### config.mk
export PLATFORM = ihp-sg13g2
export DESIGN_NAME = config_chain_loader_flat
export DESIGN_NICKNAME = d
export VERILOG_FILES = /design/src/rtl/config_chain_loader_if.sv /design/src/rtl/config_chain_loader.sv /design/src/flat_wrapper.sv
export SDC_FILE = /design/constraint.sdc
export NUM_CORES = 1
export LEC_CHECK = 0
export BUFFER_PORTS_ARGS = -buffer_cell sg13g2_buf_2
export CAP_MARGIN = 10
export CORE_UTILIZATION = 59
export CTS_BUF_LIST = sg13g2_buf_4 sg13g2_buf_8
export CTS_CLUSTER_SIZE = 6
export DETAILED_ROUTE_END_ITERATION = 12
export MAX_ROUTING_LAYER = Metal4
export PLACE_DENSITY = 0.9
export SETUP_SLACK_MARGIN = 0.05
export SYNTH_ARGS = -nofsm -noshare
export SYNTH_HDL_FRONTEND = slang
export SYNTH_SLANG_ARGS = --single-unit
### constraint.sdc
create_clock -name clock -period 1.3 [get_ports clock]
set_input_delay 0.26 -clock clock [delete_from_list [all_inputs] [get_ports clock]]
set_output_delay 0.26 -clock clock [all_outputs]
set_load 0.05 [all_outputs]
### src/rtl/config_chain_loader_if.sv
// Host-side bitstream word handshake for config_chain_loader.
interface config_chain_loader_if #(
  parameter int WORD_WIDTH = 8
);
  logic [WORD_WIDTH-1:0] word_data;
  logic                  word_valid;
  logic                  word_ready;

  modport master (output word_data, output word_valid, input  word_ready);
  modport slave  (input  word_data, input  word_valid, output word_ready);
endinterface

### src/rtl/config_chain_loader.sv
// Serialises host bitstream words MSB-first onto the tile config shift chain.
// Optional CONFIG_READBACK_EN streams the displaced chain contents back as readback words.
module config_chain_loader #(
  parameter int WORD_WIDTH   = 8,
  parameter int CHAIN_LENGTH = 96,
  parameter int COUNT_WIDTH  = $clog2(CHAIN_LENGTH+1)
) (
  input  logic                  clock,
  input  logic                  nreset,
  input  logic                  start,
  input  logic                  abort,
  config_chain_loader_if.slave  host,
  output logic                  chain_data,
  output logic                  chain_enable,
  input  logic                  chain_return,
  output logic                  busy,
  output logic                  done
`ifdef CONFIG_READBACK_EN
  ,
  output logic [WORD_WIDTH-1:0] readback_data,
  output logic                  readback_valid
`endif
);
  localparam int NW = $clog2(WORD_WIDTH+1);

  typedef enum logic [1:0] {IDLE, WAIT_WORD, SHIFT, DONE} state_t;

  state_t                 state;
  logic [COUNT_WIDTH-1:0] bits_left;
  logic [NW-1:0]          word_cnt;
  logic [WORD_WIDTH-1:0]  shreg;
  logic                   partial;
  logic                   last_bit;
  logic                   accept;
  logic                   kill;

  // Final word may carry fewer chain bits than a full word; only its top bits go out.
  assign partial  = 32'(bits_left) < WORD_WIDTH;
  assign last_bit = word_cnt == NW'(1);
  assign accept   = host.word_valid && host.word_ready;
  assign kill     = abort && (state != IDLE);

  always_ff @(posedge clock or negedge nreset) begin
    if (!nreset) begin
      state           <= IDLE;
      bits_left       <= '0;
      word_cnt        <= '0;
      shreg           <= '0;
      host.word_ready <= 1'b0;
      chain_data      <= 1'b0;
      chain_enable    <= 1'b0;
      busy            <= 1'b0;
      done            <= 1'b0;
    end else if (kill) begin
      state           <= IDLE;
      host.word_ready <= 1'b0;
      chain_data      <= 1'b0;
      chain_enable    <= 1'b0;
      busy            <= 1'b0;
      done            <= 1'b0;
    end else begin
      case (state)
        IDLE, DONE: if (start) begin
          state           <= WAIT_WORD;
          bits_left       <= COUNT_WIDTH'(CHAIN_LENGTH);
          done            <= 1'b0;
          busy            <= 1'b1;
          host.word_ready <= 1'b1;
        end
        WAIT_WORD: if (accept) begin
          state           <= SHIFT;
          shreg           <= host.word_data;
          word_cnt        <= partial ? NW'(bits_left) : NW'(WORD_WIDTH);
          chain_data      <= host.word_data[WORD_WIDTH-1];
          chain_enable    <= 1'b1;
          host.word_ready <= 1'b0;
        end
        SHIFT: begin
          bits_left <= bits_left - COUNT_WIDTH'(1);
          if (last_bit) begin
            chain_enable <= 1'b0;
            chain_data   <= 1'b0;
            if (bits_left == COUNT_WIDTH'(1)) begin
              state <= DONE;
              done  <= 1'b1;
              busy  <= 1'b0;
            end else begin
              state           <= WAIT_WORD;
              host.word_ready <= 1'b1;
            end
          end else begin
            word_cnt   <= word_cnt - NW'(1);
            shreg      <= {shreg[WORD_WIDTH-2:0], 1'b0};
            chain_data <= shreg[WORD_WIDTH-2];
          end
        end
        default: state <= IDLE;
      endcase
    end
  end

`ifdef CONFIG_READBACK_EN
  localparam int IW = $clog2(WORD_WIDTH);

  logic [WORD_WIDTH-1:0] rb_sr;
  logic [WORD_WIDTH-1:0] rb_next;
  logic [IW-1:0]         rb_idx;

  // Returned bits fill from the MSB down so a short final word comes out left-aligned.
  always_comb begin
    rb_next         = rb_sr;
    rb_next[rb_idx] = chain_return;
  end

  always_ff @(posedge clock or negedge nreset) begin
    if (!nreset) begin
      rb_sr          <= '0;
      rb_idx         <= '0;
      readback_data  <= '0;
      readback_valid <= 1'b0;
    end else begin
      readback_valid <= 1'b0;
      if (kill) begin
        rb_sr <= '0;
      end else if (state == WAIT_WORD && accept) begin
        rb_sr  <= '0;
        rb_idx <= IW'(WORD_WIDTH-1);
      end else if (chain_enable) begin
        rb_idx <= rb_idx - IW'(1);
        if (last_bit) begin
          readback_data  <= rb_next;
          readback_valid <= 1'b1;
        end else begin
          rb_sr <= rb_next;
        end
      end
    end
  end
`else
  logic unused_chain_return;
  assign unused_chain_return = chain_return;
`endif

endmodule

### src/flat_wrapper.sv
// flat-port wrapper written by rule: the top's interface ports become plain ports
module config_chain_loader_flat 
#(
  parameter int WORD_WIDTH   = 8,
  parameter int CHAIN_LENGTH = 96,
  parameter int COUNT_WIDTH  = $clog2(CHAIN_LENGTH+1)
)
  (clock, nreset, start, abort, chain_data, chain_enable, chain_return, busy, done, host_word_data, host_word_valid, host_word_ready);
  config_chain_loader_if #(.WORD_WIDTH(WORD_WIDTH)) host_i ();
  input  logic clock;
  input  logic nreset;
  input  logic start;
  input  logic abort;
  output logic chain_data;
  output logic chain_enable;
  input  logic chain_return;
  output logic busy;
  output logic done;
  input wire logic [$bits(host_i.word_data)-1:0] host_word_data;
  input wire logic [$bits(host_i.word_valid)-1:0] host_word_valid;
  output wire logic [$bits(host_i.word_ready)-1:0] host_word_ready;
  assign host_i.word_data = host_word_data;
  assign host_i.word_valid = host_word_valid;
  assign host_word_ready = host_i.word_ready;
  config_chain_loader #(.WORD_WIDTH(WORD_WIDTH), .CHAIN_LENGTH(CHAIN_LENGTH), .COUNT_WIDTH(COUNT_WIDTH)) u_core (.clock(clock), .nreset(nreset), .start(start), .abort(abort), .host(host_i), .chain_data(chain_data), .chain_enable(chain_enable), .chain_return(chain_return), .busy(busy), .done(done));
endmodule
==> flow_metrics.tcl, run 1 <==
set metrics [dict create \
    clockBufferDepth 2 \
    area.sequential_mm2 0.00122 \
    ys_warn_count 1 \
    die_h_um 100 \
    nFillCells 172 \
    finalSetupViolations 0 \
    grtUsageTotal 0.0937 \
    synth_area_per_cell_um2 16.8 \
    leakage_nw 86.8 \
    critPathArrivalTime_ps 1240 \
    netlist_top_cells_area "dfrbpq_1, mux2_1, o21ai_1, nor2_1, a22oi_1" \
    syn-num-nets 164 \
    routed_wl_um 4450 \
    cp.required_ps 1380 \
    grt_pass1_vias 1248 \
    hpwl_um 3490 \
    critical_path.max_fanout 4 \
    clkTransAtPathRegs_ps 40 \
    grt_pass1_wl_um 7480 \
    num_antenna_cells 0 \
    hp-class "primary input to register" \
    multi_input_area_mm2 0.00118 \
    finalHoldViolCount 0 \
    postLayoutSetupSlackWorst_ps 131 \
    placed_cell_area_mm2 0.00270 \
    dr.pass1.iters 4 \
    cts_tree "built" \
    tap_cells 0 \
    grt_max_degree 9 \
    fanout_violations 0 \
    vias_per_cell 6.87 \
    critPathLaunchType "register" \
    status "finished clean" \
    antenna_found_initial 0 \
    place_congestion 0.553 \
    avgRoutedWirePerCell_um 24.3 \
    rsz0062_at_grt "no" \
    cts_buffers 5 \
    netlist_area_mm2 0.00252 \
    row_count 16 \
    clock-root-buffer "buf_4" \
    fmax_ghz 0.855 \
    drc 0 \
    dp_cells 174 \
    synth.largest_area_cell "dfrbpq_1" \
    ant_nets 0 \
    fin_setup_tns_ps 0 \
    ir_drop_v 0.0109 \
    pre_cts_ws_ps 144 \
    worst_pin_slew_ps 290 \
    htreeDepth 2 \
    initial_core_util 0.644 \
    cap_violations 0 \
    rrSetupSlack_ps 130 \
    vias 1257 \
    fin_crit_sh 0.899 \
    relSlewSlack 0.884 \
    drtIter0Drc 193 \
    synth_top_area_share 0.485 \
    fin_nets 196 \
    drive_above_1_share 0.153 \
    p_per_area_mw_per_mm2 1090 \
    instances_no_fill 183 \
    die_area_mm2 0.0101 \
    core_area_mm2 0.00392 \
    yosysUniqueCellTypes 29 \
    hold-worst-slack_ps 276 \
    setup.worst_path.class "register to register" \
    die_w_um 100 \
    hold_buffers 0 \
    maxSlewViolCount 0 \
    grt_overflow 0 \
    power_mw 3.06 \
    synthCells 150 \
    period_needed_ps 1170 \
    fin_util 0.715 \
    final_cell_area_mm2 0.00280 \
    synth_seq_cells 25 \
    flow.area_growth_from_synthesis_pct 11.1 \
    fin_skew_ps 9.67 \
    clk_latency_ps 190 \
    cts.sinks 25 \
    portBuffers 17 \
    ys_seq_area_frac 0.485 \
    io_pins 19 \
    end_kind "register" \
]
## cell usage after synthesis
master,count
nand2_1,10
buf_8,1
and3_1,1
nand2b_2,1
nor3_2,1
inv_1,10
and2_1,2
a22oi_1,8
nor3_1,4
buf_1,1
or2_1,3
nand3b_1,1
buf_4,1
or4_1,1
nand3_1,6
nor2_2,2
mux2_1,15
nor2b_1,2
nor2_1,13
nor4_1,2
a221oi_1,2
a21o_1,6
dfrbpq_1,25
buf_2,2
o21ai_1,16
xor2_1,1
nand2b_1,3
a21oi_1,9
or3_1,1
## worst max-delay path, stage by stage, from the launching register on
cell      delay [ps]
dfrbpq_1         220
inv_1            110
nor4_1           240
o21ai_1          130
a221oi_1         170
mux2_1           190
## cell type report
type,count,share of cell area
clock buffer,5,0.0259
clock inverter,3,0.00583
inverter,10,0.0194
multi-input combinational,110,0.423
sequential,25,0.437
timing repair buffer,30,0.0893
## placed cells by master (no fill, tap or decap)
cell type	count
dfrbpq_1	25
nand2b_1	3
and2_1	2
xor2_1	1
a221oi_1	2
a22oi_1	8
a21oi_1	9
or2_1	3
and3_1	1
nand2_1	10
a21o_1	6
nor2_1	13
buf_1	12
buf_2	18
or4_1	1
nor2b_1	1
mux2_1	15
or3_1	1
nor4_1	2
nor3_2	1
nand3b_1	1
nor2b_2	1
nand2b_2	1
o21ai_1	16
buf_4	5
inv_1	13
nor2_2	2
nor3_1	4
nand3_1	6
## repair_timing
action | in CTS | in global routing
setup buffers | 0 | 1
gates resized for setup | 0 | 2
setup endpoints to repair | 0 | 5
## flip-flops by register name, indices dropped and copies added (netlist names)
signal                  count
u_core.word_cnt             4
u_core.shreg                7
u_core.busy                 1
u_core.chain_data           1
u_core.bits_left            7
u_core.state                2
u_core.done                 1
u_core.host.word_ready      1
u_core.chain_enable         1
## per-layer routing
layer,vias to the layer above,part of all wire,global-route usage,wire length (um)
Metal1,617,-,-,-
Metal2,558,0.52,0.182,2310
Metal3,82,0.40,0.0976,1790
Metal4,0,0.079,0.000498,351
Metal5,-,0,-,0
## worst paths after layout
check                                        start                endpoint  depth (start not counted)
worst max-delay path            u_core.word_cnt[0]  u_core.host.word_ready                          5
worst min-delay path             host_word_data[0]         u_core.shreg[0]                          3
worst max register to register  u_core.word_cnt[0]  u_core.host.word_ready                          5
worst min register to register         u_core.done             u_core.done                          2
max in group asynchronous                   nreset  u_core.host.word_ready                          2
min in group asynchronous                   nreset         u_core.shreg[2]                          1
## power by group
part           internal [mW]  switching, mW
registers               1.49          0.181
logic                  0.487          0.589
clock network          0.149          0.166
## cells by family after synthesis
group | Yosys count | share of synthesized area
AND/OR/NAND/NOR | 53 | 0.188
flip-flops | 25 | 0.485
AO/OA/AOI/OAI | 41 | 0.166
multiplexers | 15 | 0.108
buffers and inverters | 15 | 0.0467
XOR/XNOR | 1 | 0.00575
No activity file was read; power rests on OpenSTA's default activity.
==> run 2, diff against run 1 <==
--- a/config.mk
+++ b/config.mk
@@ -7,12 +7,12 @@
 export LEC_CHECK = 0
 export BUFFER_PORTS_ARGS = -buffer_cell sg13g2_buf_2
 export CAP_MARGIN = 10
-export CORE_UTILIZATION = 59
+export CORE_UTILIZATION = 50
 export CTS_BUF_LIST = sg13g2_buf_4 sg13g2_buf_8
 export CTS_CLUSTER_SIZE = 6
 export DETAILED_ROUTE_END_ITERATION = 12
 export MAX_ROUTING_LAYER = Metal4
-export PLACE_DENSITY = 0.9
+export PLACE_DENSITY = 0.79
 export SETUP_SLACK_MARGIN = 0.05
 export SYNTH_ARGS = -nofsm -noshare
 export SYNTH_HDL_FRONTEND = slang
==> run 2 against run 1 <==
Register-to-register slack about the same. Critical path depth stayed put. Flip-flop and latch count stayed put. Setup slack gained 7.2 ps. Largest cell class unchanged. Non-clock buffer count down 1. Worst hold slack got worse by 32 ps. Largest power group unchanged. Clock skew shrank 1.3 ps. Clock power hardly changed. First-iteration DRC count fell by 28%. Combinational power is essentially flat. Count of clock-buffer cells in the layout did not move.
==> flow_metrics.tcl, run 2 (synthesis results as in run 1) <==
set metrics [dict create \
    die_area_mm2 0.0112 \
    fin_skew_ps 8.34 \
    drc 0 \
    rrSetupSlack_ps 140 \
    top_regs "u_core.bits_left (7), u_core.shreg (7), u_core.word_cnt (4)" \
    leakage_nw 139 \
    power.internal_mw 2.13 \
    row_count 18 \
    fanout_violations 0 \
    critPathArrivalTime_ps 1240 \
    relSlewSlack 0.900 \
    fin_crit_sh 0.894 \
    place_congestion 0.580 \
    switching_share 0.302 \
    worst_pin_slew_ps 251 \
    finalSetupViolations 0 \
    cp.required_ps 1380 \
    worst_path_largest_cell_delay_ps 220 \
    cap_violations 0 \
    critical_path.max_fanout 7 \
    rsz0062_at_grt "yes" \
    end_kind "register" \
    hold-worst-slack_ps 244 \
    finalHoldViolCount 0 \
    flow.area_growth_from_synthesis_pct 11.1 \
    antenna_found_initial 0 \
    status "finished clean" \
    ant_nets 0 \
    wl_metal2_um 2210 \
    power_frac_clock 0.104 \
    comb_power_share 0.352 \
    num_antenna_cells 0 \
    clockBufferDepth 2 \
    cts.sinks 25 \
    maxSlewViolCount 0 \
    ir_drop_v 0.00588 \
    hp-class "primary input to register" \
    fmax_ghz 0.861 \
    dr_wl_metal4_um 156 \
    fin_util 0.584 \
    pre_cts_ws_ps 124 \
    cts_buffers 5 \
    power.switching_mw 0.921 \
    wl_metal3_um 1810 \
    grt_pass1_wl_um 7340 \
    clock-root-buffer "buf_4" \
    p_per_area_mw_per_mm2 1090 \
    htreeDepth 2 \
    tap_cells 0 \
    portBuffers 17 \
    grt_max_degree 9 \
    power_mw 3.05 \
    avgRoutedWirePerCell_um 23.0 \
    core_area_mm2 0.00480 \
    dr.pass1.iters 4 \
    vias 1165 \
    power_frac_seq 0.544 \
    hpwl_um 3240 \
    final_common_cell "dfrbpq_1" \
    drive_above_1_share 0.154 \
    grtUsageTotal 0.0831 \
    vias_per_cell 6.40 \
    initial_core_util 0.526 \
    period_needed_ps 1160 \
    drtIter0Drc 138 \
    die_w_um 106 \
    clk_latency_ps 200 \
    layout_common_cells "dfrbpq_1, buf_2, o21ai_1, mux2_1" \
    critPathSlowestCell "dfrbpq_1" \
    postLayoutSetupSlackWorst_ps 138 \
    die_h_um 106 \
    setup.worst_path.class "register to register" \
    routed_wl_um 4180 \
    hold_buffers 0 \
    fin_nets 195 \
    crit_chain "nor2_2 > nand3_1 > a22oi_1 > buf_1 > mux2_1" \
    clkTransAtPathRegs_ps 50 \
    io_pins 19 \
    critPathLaunchType "register" \
    fin_setup_tns_ps 0 \
    cts_tree "built" \
    grt_overflow 0 \
    grt_pass1_vias 1229 \
]
-- run 2: cell count changes in the layout (fill, tap and decap cells not counted), sizes merged --
| cell | delta |
|---|---|
| buf | -1 |
-- run 2: power groups by stage --
stage | clock network, mW | registers (mW) | logic (mW)
6_report | 0.317 | 1.66 | 1.08
5_1_grt | 0.359 | 1.69 | 1.20
4_1_cts | 0.329 | 1.66 | 1.06
3_5_place_dp | 0 | 1.67 | 1.05
3_3_place_gp | 0 | 1.66 | 1.01
2_1_floorplan | 0 | 1.72 | 0.775
-- run 2: layout make-up --
cell class,instances,area (um2)
timing repair buffer,29,243
multi-input combinational,110,1190
sequential,25,1220
clock inverter,3,16.3
fill,258,2000
inverter,10,54.4
clock buffer,5,72.6
-- run 2: critical path: cells and delay by family, from the launching register on --
kind | cells | cell delay [ps]
muxes | 1 | 210
DFF | 1 | 220
and+or+nand+nor | 2 | 250
AOI/OAI and AO/OA | 1 | 150
buffers and inverters | 1 | 210
-- run 2: final timing paths --
kind                                    startpoint                   to  depth (start not counted)
worst max register to register  u_core.word_cnt[2]      u_core.shreg[2]                          5
min in group asynchronous                   nreset  u_core.bits_left[6]                          1
worst min-delay path                         start      u_core.state[0]                          3
max in group asynchronous                   nreset  u_core.chain_enable                          2
worst min register to register         u_core.done          u_core.done                          2
worst max-delay path            u_core.word_cnt[2]      u_core.shreg[2]                          5
-- run 2: per-layer routing --
metal   vias to the layer above  global-route usage  share of wire
Metal2                      523               0.154           0.53
Metal1                      612                   -              -
Metal5                        -                   -              0
Metal4                        0                   0          0.037
Metal3                       30              0.0923           0.43
-- run 2: what timing repair did --
| action | in CTS | in global routing |
|---|---|---|
| resized for setup | 0 | 1 |
| setup buffers | 0 | 2 |
| setup endpoints to repair | 0 | 3 |
-- run 2: per-stage QoR --
stage                     cell area [um2]  cells
after floorplan                      2520    150
after global placement               2690    172
after detailed placement             2690    172
after CTS                            2780    180
after global routing                 2800    182
final                                2800    182
==> run 3, diff against run 2 <==
--- a/config.mk
+++ b/config.mk
@@ -9,10 +9,10 @@
 export CAP_MARGIN = 10
 export CORE_UTILIZATION = 50
 export CTS_BUF_LIST = sg13g2_buf_4 sg13g2_buf_8
-export CTS_CLUSTER_SIZE = 6
 export DETAILED_ROUTE_END_ITERATION = 12
 export MAX_ROUTING_LAYER = Metal4
-export PLACE_DENSITY = 0.79
+export PLACE_DENSITY = 0.82
+export RECOVER_POWER = 25
 export SETUP_SLACK_MARGIN = 0.05
 export SYNTH_ARGS = -nofsm -noshare
 export SYNTH_HDL_FRONTEND = slang
==> constraint.sdc (replaced) <==
create_clock -name clock -period 0.95 [get_ports clock]
set_input_delay 0.19 -clock clock [delete_from_list [all_inputs] [get_ports clock]]
set_output_delay 0.19 -clock clock [all_outputs]
set_load 0.05 [all_outputs]
==> run 3 against run 2 <==
The run now ends with negative setup slack unresolved. Via count increased by 31%. Cell area grew 27%. Flip-flop and latch count unchanged. Combinational power is 120% higher.
==> flow_metrics.tcl, run 3 (synthesis results as in run 1) <==
set metrics [dict create \
    die_w_um 106 \
    leakage_nw 102 \
    clockBufferDepth 2 \
    cts.sinks 25 \
    cts_buffers 5 \
    finalSetupViolations 22 \
    portBuffers 17 \
    io_pins 19 \
    fin_util 0.744 \
    clk_latency_ps 200 \
    finalHoldViolCount 0 \
    fmax_ghz 0.882 \
    critical_path.max_fanout 3 \
    rrSetupSlack_ps -180 \
    clkTransAtPathRegs_ps 50 \
    clock-root-buffer "buf_4" \
    nFillCells 215 \
    avgRoutedWirePerCell_um 22.4 \
    violations "negative setup slack" \
    drtIter0Drc 221 \
    drc 0 \
    initial_core_util 0.526 \
    flow.area_growth_from_synthesis_pct 41.6 \
    grt_max_degree 9 \
    vias_per_cell 5.91 \
    period_needed_ps 1130 \
    hold_buffers 0 \
    status "finished, violations left" \
    top_regs "u_core.bits_left (7), u_core.shreg (7), u_core.word_cnt (4)" \
    drive_above_1_share 0.279 \
    critPathArrivalTime_ps 1210 \
    layout_common_cells "buf_1, buf_2, dfrbpq_1, o21ai_1, mux2_1" \
    worst_pin_slew_ps 203 \
    end_kind "register" \
    die_area_mm2 0.0112 \
    place_congestion 0.576 \
    tap_cells 0 \
    grtUsageTotal 0.105 \
    grt_pass1_vias 1494 \
    hpwl_um 3880 \
    placed_cell_area_mm2 0.00313 \
    final_common_cell "buf_1" \
    ant_nets 0 \
    grt_overflow 0 \
    vias 1526 \
    fin_crit_sh 1.19 \
    p_per_area_mw_per_mm2 1410 \
    relSlewSlack 0.919 \
    ir_drop_v 0.0153 \
    rsz0062_at_grt "yes" \
    fin_nets 271 \
    dr.pass1.iters 4 \
    routed_wl_um 5790 \
    hp-class "primary input to register" \
    critPathLaunchType "register" \
    htreeDepth 2 \
    num_antenna_cells 0 \
    row_count 18 \
    fin_skew_ps 8.11 \
    antenna_found_initial 0 \
    cp.required_ps 1030 \
    postLayoutSetupSlackWorst_ps -184 \
    maxSlewViolCount 0 \
    fanout_violations 0 \
    core_area_mm2 0.00480 \
    grt_pass1_wl_um 9170 \
    final_cell_area_mm2 0.00357 \
    setup.worst_path.class "register to register" \
    cts_tree "built" \
    die_h_um 106 \
    cap_violations 0 \
]
[run 3: critical path: stages (launching register included)]
cell and delay (ps):
dfrbpq_1 180, or4_1 230, or2_1 140, nor3_2 160
a221oi_1 150, mux2_1 160
[run 3: path summary, 6_finish.rpt]
path	start	endpoint	depth (start not counted)
max	u_core.bits_left[6]	u_core.host.word_ready	5
min	host_word_data[0]	u_core.shreg[0]	3
max reg2reg	u_core.bits_left[6]	u_core.host.word_ready	5
min reg2reg	u_core.done	u_core.done	2
max in group asynchronous	nreset	u_core.shreg[0]	2
min in group asynchronous	nreset	u_core.word_cnt[3]	1
[run 3: area by class of cell]
| type | count | area, um2 | area share |
|---|---|---|---|
| repair buffers | 105 | 924 | 0.259 |
| clock inverters | 3 | 16.3 | 0.00457 |
| multi-input cells | 110 | 1270 | 0.356 |
| inverters | 10 | 54.4 | 0.0152 |
| flip-flops and latches | 25 | 1240 | 0.346 |
| clock buffers | 5 | 72.6 | 0.0203 |
[run 3: layer usage]
metal,vias up,wire [um],GRT usage
Metal1,766,-,-
Metal2,688,3250,0.221
Metal3,72,2090,0.0940
Metal4,0,452,0.00438
Metal5,-,0,-
[run 3: where the power goes]
part / total [mW] / switching, mW / internal [mW]
clock: 0.436 / 0.232 / 0.204
combinational: 2.33 / 1.13 / 1.20
sequential: 2.26 / 0.199 / 2.06
total: 5.03 / 1.56 / 3.47
[run 3: stage by stage]
stage | cells | total power, mW | TNS (ps) | hold WS [ps] | worst slack (ps)
after floorplan | 150 | 3.46 | -451 | 283 | -56.6
after global placement | 225 | 4.04 | -717 | 270 | -73.0
after detailed placement | 225 | 4.13 | -1610 | 284 | -116
after CTS | 253 | 4.80 | -1230 | 191 | -88.6
after global routing | 258 | 5.34 | -3550 | 186 | -232
final | 258 | 5.03 | -2270 | 200 | -184
[run 3: timing repair]
item                       in CTS  in global routing
setup endpoints to repair      24                 25
setup buffers                  21                  7
gates resized for setup        22                 19
pin swaps                      20                 18
hold endpoints to repair        0                  0
